File: src/rtl/flag_pkg.sv
// Flag-group types shared by the control unit, the execute conditional logic
// and the decode-side flag hazard unit.
package flag_pkg;

    localparam int FLAG_NZ = 1;
    localparam int FLAG_CV = 0;

    typedef logic [1:0] flag_grp_t;

    localparam flag_grp_t FLAG_NONE = 2'b00;

    function automatic logic grp_overlap(input flag_grp_t a, input flag_grp_t b);
        return |(a & b);
    endfunction

endpackage

File: src/rtl/flag_pending_pipe.sv
// Shift register of in-flight flag writers from Decode issue to flag commit.
// Stage 0 is the writer in Execute; the entry leaving the last stage has committed.
module flag_pending_pipe
    import flag_pkg::*;
#(
    parameter int DEPTH = 1
) (
    input  logic      clk,
    input  logic      rst,
    input  logic      i_en,
    input  flag_grp_t i_ins,
    output flag_grp_t o_pend_mask
);

    logic [DEPTH*2-1:0] w_stages;

    genvar gi;
    generate
        for (gi = 0; gi < DEPTH; gi++) begin : g_stage
            flag_grp_t r_stage;
            flag_grp_t w_in;

            if (gi == 0) begin : g_head
                assign w_in = i_ins;
            end else begin : g_body
                assign w_in = w_stages[(gi-1)*2 +: 2];
            end

            always_ff @(posedge clk or posedge rst) begin
                if (rst) begin
                    r_stage <= FLAG_NONE;
                end else if (i_en) begin
                    r_stage <= w_in;
                end
            end

            assign w_stages[gi*2 +: 2] = r_stage;
        end
    endgenerate

    always_comb begin
        o_pend_mask = FLAG_NONE;
        for (int i = 0; i < DEPTH; i++) begin
            o_pend_mask = o_pend_mask | w_stages[i*2 +: 2];
        end
    end

endmodule

File: src/rtl/flag_hazard_unit.sv
// Decode-side flag hazard unit: stalls a flag reader until all older writers of
// the groups it reads have committed, and produces the matching flushes.
module flag_hazard_unit
    import flag_pkg::*;
#(
    parameter int DEPTH = 1,
    parameter int CNT_W = 16
) (
    input  logic             clk,
    input  logic             rst,
    input  logic             i_valid_d,
    input  flag_grp_t        i_flag_read_d,
    input  flag_grp_t        i_flag_write_d,
    input  logic             i_branch_taken_e,
    input  logic             i_stall_ext,
    output logic             o_stall_d,
    output logic             o_flush_d,
    output logic             o_flush_e,
    output flag_grp_t        o_pending_flags,
    output logic [CNT_W-1:0] o_stall_count
);

    flag_grp_t        w_pend_mask;
    flag_grp_t        w_ins;
    logic             w_haz;
    logic             w_stall;
    logic [CNT_W-1:0] r_stall_count;
    logic [CNT_W-1:0] r_stall_count_next;

    // The Decode instruction's own writes are not in the pending mask yet,
    // so a read-and-write instruction sees the old flags without stalling.
    assign w_haz   = i_valid_d & grp_overlap(i_flag_read_d, w_pend_mask);
    assign w_stall = w_haz & ~i_branch_taken_e;

    // A squashed or stalled Decode instruction enters Execute as a bubble.
    assign w_ins = (i_valid_d & ~w_stall & ~i_branch_taken_e) ? i_flag_write_d : FLAG_NONE;

    flag_pending_pipe #(
        .DEPTH (DEPTH)
    ) u_pend (
        .clk         (clk),
        .rst         (rst),
        .i_en        (~i_stall_ext),
        .i_ins       (w_ins),
        .o_pend_mask (w_pend_mask)
    );

    always_comb begin
        r_stall_count_next = r_stall_count;
        if (!i_stall_ext && w_stall && (r_stall_count != {CNT_W{1'b1}})) begin
            r_stall_count_next = r_stall_count + CNT_W'(1);
        end
    end

    always_ff @(posedge clk or posedge rst) begin
        if (rst) begin
            r_stall_count <= '0;
        end else begin
            r_stall_count <= r_stall_count_next;
        end
    end

    assign o_stall_d       = w_stall;
    assign o_flush_d       = i_branch_taken_e;
    assign o_flush_e       = w_stall | i_branch_taken_e;
    assign o_pending_flags = w_pend_mask;
    assign o_stall_count   = r_stall_count;

endmodule

File: config.mk
export PLATFORM = ihp-sg13g2
export DESIGN_NAME = flag_hazard_unit
export DESIGN_NICKNAME = d
export VERILOG_FILES = /design/src/rtl/flag_pkg.sv /design/src/rtl/flag_pending_pipe.sv /design/src/rtl/flag_hazard_unit.sv
export SDC_FILE = /design/constraint.sdc
export NUM_CORES = 1
export LEC_CHECK = 0
export BUFFER_PORTS_ARGS = -buffer_cell sg13g2_buf_2
export CORE_AREA = 22 22 85 88
export DETAILED_ROUTE_END_ITERATION = 10
export DIE_AREA = 0 0 107 110
export PLACE_DENSITY = 0.68
export RECOVER_POWER = 50
export SLEW_MARGIN = 20
export SYNTH_ARGS = -nofsm -noshare
export SYNTH_HDL_FRONTEND = slang
export SYNTH_SLANG_ARGS = --single-unit
File: constraint.sdc
create_clock -name clk -period 2.1 [get_ports clk]
set_clock_uncertainty 0.05 [all_clocks]
set_input_delay 0.315 -clock clk [delete_from_list [all_inputs] [get_ports clk]]
set_output_delay 0.315 -clock clk [all_outputs]
set_load 0.02 [all_outputs]
==> results of run 1 <==
metrics by stage:
stage	setup slack (ns)	utilization	hold WS, ns
after CTS	0.800	0.486	0.244
final	0.810	0.483	0.249
after global placement	0.692	0.472	0.239
after detailed placement	0.663	0.472	0.245
after global routing	0.705	0.483	0.228
after floorplan	0.928	-	0.278
worst min-delay path by stage:
stage,startpoint,to,slack (ns)
3_3_place_gp,o_stall_count[7]$_DFFE_PP0P_,o_stall_count[7]$_DFFE_PP0P_,0.24
6_report,i_flag_write_d[0],u_pend.o_pend_mask[0]$_DFFE_PP0N_,0.25
5_1_grt,i_flag_write_d[0],u_pend.o_pend_mask[0]$_DFFE_PP0N_,0.23
2_1_floorplan,u_pend.o_pend_mask[1]$_DFFE_PP0N_,u_pend.o_pend_mask[1]$_DFFE_PP0N_,0.28
4_1_cts,i_flag_write_d[0],u_pend.o_pend_mask[0]$_DFFE_PP0N_,0.24
3_5_place_dp,u_pend.o_pend_mask[1]$_DFFE_PP0N_,u_pend.o_pend_mask[1]$_DFFE_PP0N_,0.25
routing by layer:
metal,vias to the layer above,GRT usage,part of all wire
Metal5,-,0,0
Metal4,0,0,0.013
Metal3,6,0.0605,0.47
Metal2,304,0.0862,0.51
Metal1,403,-,-
cells by family after synthesis:
| group | Yosys count | share of synthesized area |
|---|---|---|
| xor+xnor | 11 | 0.0965 |
| flops | 18 | 0.533 |
| compound gates | 6 | 0.0340 |
| mux | 3 | 0.0329 |
| buf+inv | 9 | 0.0428 |
| simple gates | 42 | 0.261 |
power groups by stage:
stage / Clock, mW / Combinational [mW] / Sequential, mW
after CTS: 0.125 / 0.0592 / 0.487
final: 0.121 / 0.0557 / 0.486
after floorplan: 0 / 0.0190 / 0.505
after global placement: 0 / 0.0580 / 0.494
after detailed placement: 0 / 0.0585 / 0.494
after global routing: 0.140 / 0.0606 / 0.487
cell usage after synthesis (all sizes together):
| library cell | count | share of area |
|---|---|---|
| or4 | 1 | 0.0088 |
| nor4 | 1 | 0.013 |
| dfrbpq | 18 | 0.53 |
| or2 | 2 | 0.012 |
| nand2 | 4 | 0.018 |
| o21ai | 5 | 0.027 |
| nand4 | 13 | 0.086 |
| nand3 | 6 | 0.033 |
| mux2 | 3 | 0.033 |
| inv | 6 | 0.020 |
| and4 | 3 | 0.026 |
| nor2 | 3 | 0.015 |
| a22oi | 1 | 0.0066 |
| nand2b | 2 | 0.011 |
| xnor2 | 11 | 0.096 |
| buf | 3 | 0.023 |
| and2 | 7 | 0.038 |
flip-flops by register name, summed over array words and instances, names as in the netlist:
| name | flops |
|---|---|
| o_stall_count | 16 |
| u_pend.o_pend_mask | 2 |
worst max-delay path: stages (launching register included):
cell,delay (ns)
dfrbpq_1,0.21
a22oi_1,0.13
nor4_2,0.29
buf_1,0.22
nand4_1,0.16
xnor2_1,0.12
layout make-up:
| type | count | area [um^2] | share of cell area |
|---|---|---|---|
| sequential | 18 | 882 | 0.452 |
| multi-input combinational | 62 | 702 | 0.360 |
| timing repair buffer | 33 | 278 | 0.142 |
| clock buffer | 5 | 45.4 | 0.0233 |
| inverter | 6 | 32.7 | 0.0167 |
| clock inverter | 2 | 10.9 | 0.00558 |
placed cells by master (no fill, tap or decap), types with 2 or more instances in the layout:
cell type / instances
xnor2_1: 11
nand2b_1: 2
nand2_1: 4
mux2_1: 3
inv_1: 8
o21ai_1: 5
nand3_1: 6
buf_2: 26
dfrbpq_1: 18
nor2_1: 2
nand4_1: 13
and2_1: 7
buf_1: 12
and4_1: 3
==> impl_metrics.csv, run 1 <==
group,metric,value,unit
synthesis,syn_inst,89,
route,wl_metal2,1.50,mm
worst_setup_path,reg2reg_depth,5,
sta,max_slew.worst_pin.slew,0.335,ns
worst_setup_path,crit_path_end,"o_stall_count[6]$_DFFE_PP0P_",
synthesis,ys_warn_count,1,
grt,grt_max_degree,9,
layout,syn_to_final_growth,17.9,%
sta,slew_headroom,0.866,
worst_setup_path,path_class,"reg -> reg",
worst_setup_path,end_kind,"flip-flop",
layout,drive_gt1_frac,0.230,
sta,max_freq,0.775,GHz
clock_tree,cts.sinks,18,
synthesis,ys_seq_elements,18,
route,via_per_inst,5.66,
sta,tns,0,ns
clock_tree,clockBufferDepth,2,
outcome,status,"finished clean",
clock_tree,cts_setup_buffers,0,
sta,fin_crit_sh,0.614,
floorplan,rows,17,
worst_setup_path,cp-start-kind,"flip-flop",
sta,drv_fanout,0,
layout,finalNonFillerCells,126,
place,place_area,1910,um^2
floorplan,die_h,110,um
power_and_ir_drop,power.total,0.663,mW
grt,grt_pass1_vias,717,
synthesis,netlist_area,1650,um^2
route,drt_pre_antenna_iters,4,
clock_tree,cts_htree_levels,2,
sta,rsz0062_at_grt,"no",
route,vias,713,
floorplan,die-area,11800,um^2
worst_setup_path,r2r_end,"o_stall_count[6]$_DFFE_PP0P_",
power_and_ir_drop,powerDensity,340,nW/um^2
power_and_ir_drop,combPwrFrac,0.084,
route,metal3_length,1.39,mm
sta,post-route-min-period,1.29,ns
synthesis,syn_avg_cell_area,18.6,um^2
power_and_ir_drop,leakage,137,nW
sta,drv_slew,0,
worst_setup_path,cp.arrival,1.31,ns
floorplan,ios,30,
route,first_iter_violations,37,
layout,antenna_cells,0,
clock_tree,insertion_delay,0.19,ns
grt,grt_pass1_wl,4.39,mm
route,ant_nets,0,
route,wire_per_inst,23.3,um
synthesis,yosysSeqAreaShare,0.533,
place,dpl.cell_count,119,
power_and_ir_drop,netSwitchingFraction,0.171,
grt,grt_use_total,0.0360,
clock_tree,cts_tree,"done",
power_and_ir_drop,power.internal,0.550,mW
hold_path,hold_path_class,"in -> reg",
floorplan,taps,0,
floorplan,start_util,0.410,
worst_setup_path,cp-startpoint,"u_pend.o_pend_mask[0]$_DFFE_PP0N_",
sta,hold_viol,0,
route,drt_wl_total,2.93,mm
layout,n_fill_cell,244,
floorplan,die_width,107,um
worst_setup_path,r2r_slack,0.81,ns
worst_setup_path,crit_fanout,8,
clock_tree,postCtsHoldBufs,0,
power_and_ir_drop,peakVddDrop,0.00162,V
clock_tree,cts_inserted_buffers,5,
worst_setup_path,required,2.12,ns
place,io_buffers,29,
layout,nets,135,
place,dp_hpwl,2.39,mm
route,wl_metal4,37,um
layout,finalInstanceArea,1950,um^2
power_and_ir_drop,power.share.clock,0.183,
synthesis,synthDistinctLibCells,20,
power_and_ir_drop,netSwitchingPower,0.113,mW
clock_tree,post_cts_resize_count,0,
floorplan,core_region_area,4040,um^2
power_and_ir_drop,p_seq_frac,0.733,
place,gp_congestion,0.542,
clock_tree,cts.clk_slew.worst_paths,0.05,ns
grt,grt-ovfl-total,0,
grt,antenna_found_initial,0,
sta,setup_viol,0,
route,drc,0,
worst_setup_path,r2r-start,"u_pend.o_pend_mask[0]$_DFFE_PP0N_",
flow_run,maxCapViolations,0,
clock_tree,ctsRootBufferMaster,"buf_2",
synthesis,syn_nets,98,
hold_path,hold_path_depth,3,
No activity file was read; power rests on OpenSTA's default activity.
==> run 2: changes to the inputs <==
clock period = 1.2 ns   (was 2.1 ns; I/O delays follow)
==> run 2 against run 1 <==
Against the previous run: die area is the same; cell count grew 8.7%; critical path depth is the same; critical endpoint is now o_stall_count[14]$_DFFE_PP0P_; register-to-register slack got worse by 0.74 ns; clock-buffer cell count unchanged.
==> impl_metrics.csv, run 2 (synthesis gave the netlist of run 1 again) <==
group,metric,value,unit
layout,nets,146,
worst_setup_path,required,1.22,ns
route,routed.top_layer,"Metal4",
worst_setup_path,r2r-start,"u_pend.o_pend_mask[0]$_DFFE_PP0N_",
route,drc,0,
clock_tree,cts_tree,"done",
place,io_buffers,29,
sta,setup_slack,0.0695,ns
floorplan,ios,30,
route,wire_per_inst,23.9,um
layout,final_cell_mix,"34 x buf_2, 16 x dfrbpq_1, 15 x buf_1",
hold_path,hp-start,"i_flag_write_d[1]",
route,drt_wl_total,3.28,mm
floorplan,core_region_area,4040,um^2
clock_tree,insertion_delay,0.19,ns
power_and_ir_drop,leakage,133,nW
layout,drive_gt1_frac,0.285,
power_and_ir_drop,p_seq_frac,0.715,
grt,grt_max_degree,9,
sta,tns,0,ns
layout,antenna_cells,0,
sta,slew_headroom,0.932,
grt,grt_pass1_wl,5.15,mm
route,vias,780,
layout,layout.cells.most_common,"buf_2",
sta,worst_hold_slack,0.107,ns
grt,grt_use_total,0.0421,
power_and_ir_drop,peakVddDrop,0.00316,V
power_and_ir_drop,netSwitchingPower,0.212,mW
power_and_ir_drop,combPwrFrac,0.097,
hold_path,hold_path_class,"in -> reg",
worst_setup_path,r2r_end,"o_stall_count[14]$_DFFE_PP0P_",
power_and_ir_drop,netSwitchingFraction,0.179,
worst_setup_path,path_class,"reg -> reg",
sta,fin_crit_sh,0.942,
sta,setup_viol,0,
clock_tree,cts.clk_slew.worst_paths,0.06,ns
power_and_ir_drop,power.share.clock,0.188,
power_and_ir_drop,powerDensity,578,nW/um^2
clock_tree,cts_inserted_buffers,5,
worst_setup_path,crit_fanout,8,
hold_path,hold_path_depth,3,
worst_setup_path,end_kind,"flip-flop",
floorplan,rows,17,
place,dp_hpwl,2.72,mm
worst_setup_path,reg2reg_depth,5,
floorplan,die-area,11800,um^2
sta,hold_viol,0,
sta,drv_slew,0,
clock_tree,clockBufferDepth,2,
sta,max_slew.worst_pin.slew,0.171,ns
route,wl_metal4,47,um
floorplan,start_util,0.410,
floorplan,die_width,107,um
worst_setup_path,cp-start-kind,"flip-flop",
layout,finalNonFillerCells,137,
route,first_iter_violations,69,
flow_run,maxCapViolations,0,
layout,largest_reg_flops,16,
route,drt_pre_antenna_iters,4,
power_and_ir_drop,power.total,1.18,mW
place,pre_cts_ws,0.0322,ns
grt,antenna_found_initial,0,
route,wl_metal2,1.69,mm
sta,post-route-min-period,1.13,ns
worst_setup_path,cp.arrival,1.15,ns
worst_setup_path,r2r_slack,0.07,ns
place,gp_congestion,0.545,
sta,max_freq,0.885,GHz
power_and_ir_drop,power.internal,0.971,mW
hold_path,min_to,"u_pend.o_pend_mask[1]$_DFFE_PP0N_",
floorplan,die_h,110,um
outcome,status,"finished clean",
route,via_per_inst,5.69,
clock_tree,cts.sinks,18,
grt,grt_pass1_vias,781,
clock_tree,cts_htree_levels,2,
layout,syn_to_final_growth,23.8,%
floorplan,taps,0,
clock_tree,ctsRootBufferMaster,"buf_2",
sta,drv_fanout,0,
sta,rsz0062_at_grt,"yes",
route,metal3_length,1.55,mm
place,dpl.cell_count,127,
grt,grt-ovfl-total,0,
route,ant_nets,0,
run 2: cell types whose count changed in the layout (fill, tap and decap cells not counted):
cell      change
buf_2         +8
dfrbpq_1      -2
buf_1         +3
dfrbpq_2      +2
run 2: critical path: stages, from the launching register on:
cell	delay, ns
dfrbpq_2	0.20
a22oi_1	0.11
nor4_2	0.19
buf_2	0.16
nand4_1	0.14
mux2_1	0.16
run 2: how the worst max path moves through the flow:
stage / from / end / slack, ns / cells after the start
global route: u_pend.o_pend_mask[0]$_DFFE_PP0N_ / o_stall_count[13]$_DFFE_PP0P_ / -0.02 / 5
detailed placement: i_flag_read_d[0] / o_stall_count[14]$_DFFE_PP0P_ / 0.03 / 6
CTS: u_pend.o_pend_mask[0]$_DFFE_PP0N_ / o_stall_count[14]$_DFFE_PP0P_ / 0.02 / 5
floorplan: u_pend.o_pend_mask[0]$_DFFE_PP0N_ / o_stall_count[3]$_DFFE_PP0P_ / 0.07 / 5
finish: u_pend.o_pend_mask[0]$_DFFE_PP0N_ / o_stall_count[14]$_DFFE_PP0P_ / 0.07 / 5
global placement: i_flag_read_d[0] / o_stall_count[14]$_DFFE_PP0P_ / 0.08 / 6
run 2: layout make-up:
class	instances	area, um^2
repair buffers	44	372
fillers	244	1990
inverters	6	32.7
clock inverters	2	10.9
flip-flops and latches	18	885
multi-input cells	62	702
clock buffers	5	45.4
run 2: layer usage:
| layer | GRT usage | vias to the layer above |
|---|---|---|
| Metal3 | 0.0662 | 9 |
| Metal5 | 0 | - |
| Metal1 | - | 425 |
| Metal4 | 0 | 0 |
| Metal2 | 0.106 | 346 |
run 2: power groups by stage:
stage,Clock [mW],Sequential (mW),Combinational (mW)
after floorplan,0,0.883,0.0332
after global placement,0,0.858,0.112
after detailed placement,0,0.859,0.114
after CTS,0.229,0.845,0.114
after global routing,0.251,0.847,0.126
final,0.223,0.846,0.114
run 2: repair_timing:
action,4_1_cts,5_1_grt
setup buffers,0,3
endpoints found under the setup margin,0,7
resized for setup,0,3
hold buffers,0,0
run 2: per-stage QoR:
step,utilization,instance area (um^2)
3_3_place_gp,0.487,1970
6_report,0.507,2050
2_1_floorplan,-,1650
4_1_cts,0.501,2020
5_1_grt,0.507,2050
3_5_place_dp,0.487,1970
==> run 3: changes to the inputs <==
clock period = 1.4 ns   (was 1.2 ns; I/O delays follow)
==> run 3 against run 2 <==
Against the previous run: hold slack improved by 0.036 ns; largest cell class unchanged; setup slack improved by 0.13 ns; maximum frequency decreased by 5.7%; core utilization decreased by 2.2 points.
==> impl_metrics.csv, run 3 (synthesis gave the netlist of run 1 again) <==
group,metric,value,unit
outcome,status,"finished clean",
layout,layout.cells.most_common,"buf_2",
clock_tree,insertion_delay,0.18,ns
place,gp_congestion,0.543,
sta,max_slew.worst_pin.slew,0.209,ns
route,vias,748,
power_and_ir_drop,p_seq_frac,0.730,
floorplan,ios,30,
power_and_ir_drop,peakVddDrop,0.00480,V
place,place_area,1920,um^2
worst_setup_path,cp-startpoint,"u_pend.o_pend_mask[0]$_DFFE_PP0N_",
hold_path,hold_path_class,"in -> reg",
route,drt_pre_antenna_iters,4,
floorplan,die_width,107,um
power_and_ir_drop,leakage,141,nW
sta,drv_slew,0,
clock_tree,cts_setup_buffers,0,
clock_tree,cts_inserted_buffers,5,
layout,finalNonFillerCells,127,
layout,finalInstanceArea,1960,um^2
clock_tree,ctsRootBufferMaster,"buf_2",
grt,grt_pass1_wl,4.62,mm
clock_tree,post_cts_resize_count,0,
route,wire_per_inst,24.5,um
sta,setup_viol,0,
route,drc,0,
grt,grt-ovfl-total,0,
power_and_ir_drop,power.internal,0.827,mW
grt,grt_max_degree,8,
worst_setup_path,crit_chain,"a22oi_1 > nor4_2 > buf_1 > nand4_1 > mux2_1",
clock_tree,clockBufferDepth,2,
power_and_ir_drop,power.share.clock,0.186,
worst_setup_path,cpMaxStageDelayCell,"dfrbpq_1",
place,dpl.cell_count,120,
layout,nets,136,
worst_setup_path,r2r-start,"u_pend.o_pend_mask[0]$_DFFE_PP0N_",
power_and_ir_drop,combPwrFrac,0.084,
grt,grt_pass1_vias,734,
grt,grt_use_total,0.0384,
worst_setup_path,end_kind,"flip-flop",
clock_tree,postCtsHoldBufs,0,
sta,hold_viol,0,
layout,drive_gt1_frac,0.228,
hold_path,hp-start,"i_flag_write_d[1]",
clock_tree,cts.sinks,18,
power_and_ir_drop,powerDensity,512,nW/um^2
clock_tree,cts_htree_levels,2,
route,drt_wl_total,3.11,mm
route,ant_nets,0,
floorplan,core_region_area,4040,um^2
power_and_ir_drop,netSwitchingPower,0.175,mW
layout,n_fill_cell,233,
power_and_ir_drop,netSwitchingFraction,0.174,
route,first_iter_violations,35,
grt,antenna_found_initial,0,
sta,worst_hold_slack,0.143,ns
place,io_buffers,29,
layout,largest_reg_flops,16,
floorplan,start_util,0.410,
clock_tree,cts.clk_slew.worst_paths,0.06,ns
sta,drv_fanout,0,
route,via_per_inst,5.89,
clock_tree,cts_tree,"done",
sta,tns,0,ns
floorplan,die-area,11800,um^2
floorplan,taps,0,
worst_setup_path,critPathMaxStageDelay,0.21,ns
floorplan,rows,17,
worst_setup_path,cp-start-kind,"flip-flop",
sta,rsz0062_at_grt,"no",
place,dp_hpwl,2.46,mm
worst_setup_path,cp.arrival,1.22,ns
sta,max_freq,0.834,GHz
layout,final_cell_mix,"26 x buf_2, 18 x dfrbpq_1, 13 x nand4_1, 13 x buf_1, 11 x xnor2_1",
sta,post-route-min-period,1.20,ns
layout,syn_to_final_growth,18.3,%
flow_run,maxCapViolations,0,
worst_setup_path,crit_fanout,7,
layout,antenna_cells,0,
worst_setup_path,required,1.42,ns
worst_setup_path,path_class,"reg -> reg",
sta,slew_headroom,0.916,
sta,fin_crit_sh,0.856,
floorplan,die_h,110,um
## run 3: worst paths after layout
kind	endpoint	slack [ns]	cells past startpoint
worst max-delay path	o_stall_count[14]$_DFFE_PP0P_	0.20	5
worst min-delay path	u_pend.o_pend_mask[1]$_DFFE_PP0N_	0.14	3
worst max register to register	o_stall_count[14]$_DFFE_PP0P_	0.20	5
worst min register to register	o_stall_count[7]$_DFFE_PP0P_	0.25	1
max in group asynchronous	o_stall_count[6]$_DFFE_PP0P_	0.71	3
min in group asynchronous	u_pend.o_pend_mask[0]$_DFFE_PP0N_	0.30	2
## run 3: final cells by class
class                      instances  area [um^2]  share of cell area
inverter                           6         32.7              0.0167
multi-input combinational         62          702               0.359
clock buffer                       5         45.4              0.0232
timing repair buffer              34          285               0.146
sequential                        18          882               0.450
clock inverter                     2         10.9             0.00556
## run 3: power groups by stage
| stage | registers [mW] | logic [mW] | clock network, mW |
|---|---|---|---|
| 2_1_floorplan | 0.757 | 0.0284 | 0 |
| 3_3_place_gp | 0.741 | 0.0851 | 0 |
| 3_5_place_dp | 0.741 | 0.0863 | 0 |
| 4_1_cts | 0.730 | 0.0874 | 0.195 |
| 5_1_grt | 0.731 | 0.0928 | 0.211 |
| 6_report | 0.731 | 0.0846 | 0.186 |
## run 3: through the flow
step	power, mW	util	setup slack [ns]
6_report	1.00	0.485	0.201
3_3_place_gp	0.826	0.474	0.199
5_1_grt	1.04	0.485	0.104
4_1_cts	1.01	0.488	0.206
3_5_place_dp	0.828	0.474	0.177
2_1_floorplan	0.786	-	0.272
## run 3: routing by layer
| metal | vias to the layer above | global-route usage | wire, um |
|---|---|---|---|
| Metal5 | - | 0 | 0 |
| Metal4 | 0 | 0 | 46 |
| Metal3 | 14 | 0.0685 | 1530 |
| Metal2 | 331 | 0.0866 | 1530 |
| Metal1 | 403 | - | - |
## run 3: worst max-delay path, delay by kind of cell, from the launching register on
family	cells	cell delay, ns
AND/OR/NAND/NOR	2	0.35
AO/OA/AOI/OAI	1	0.12
flip-flops	1	0.21
multiplexers	1	0.15
buffers and inverters	1	0.19
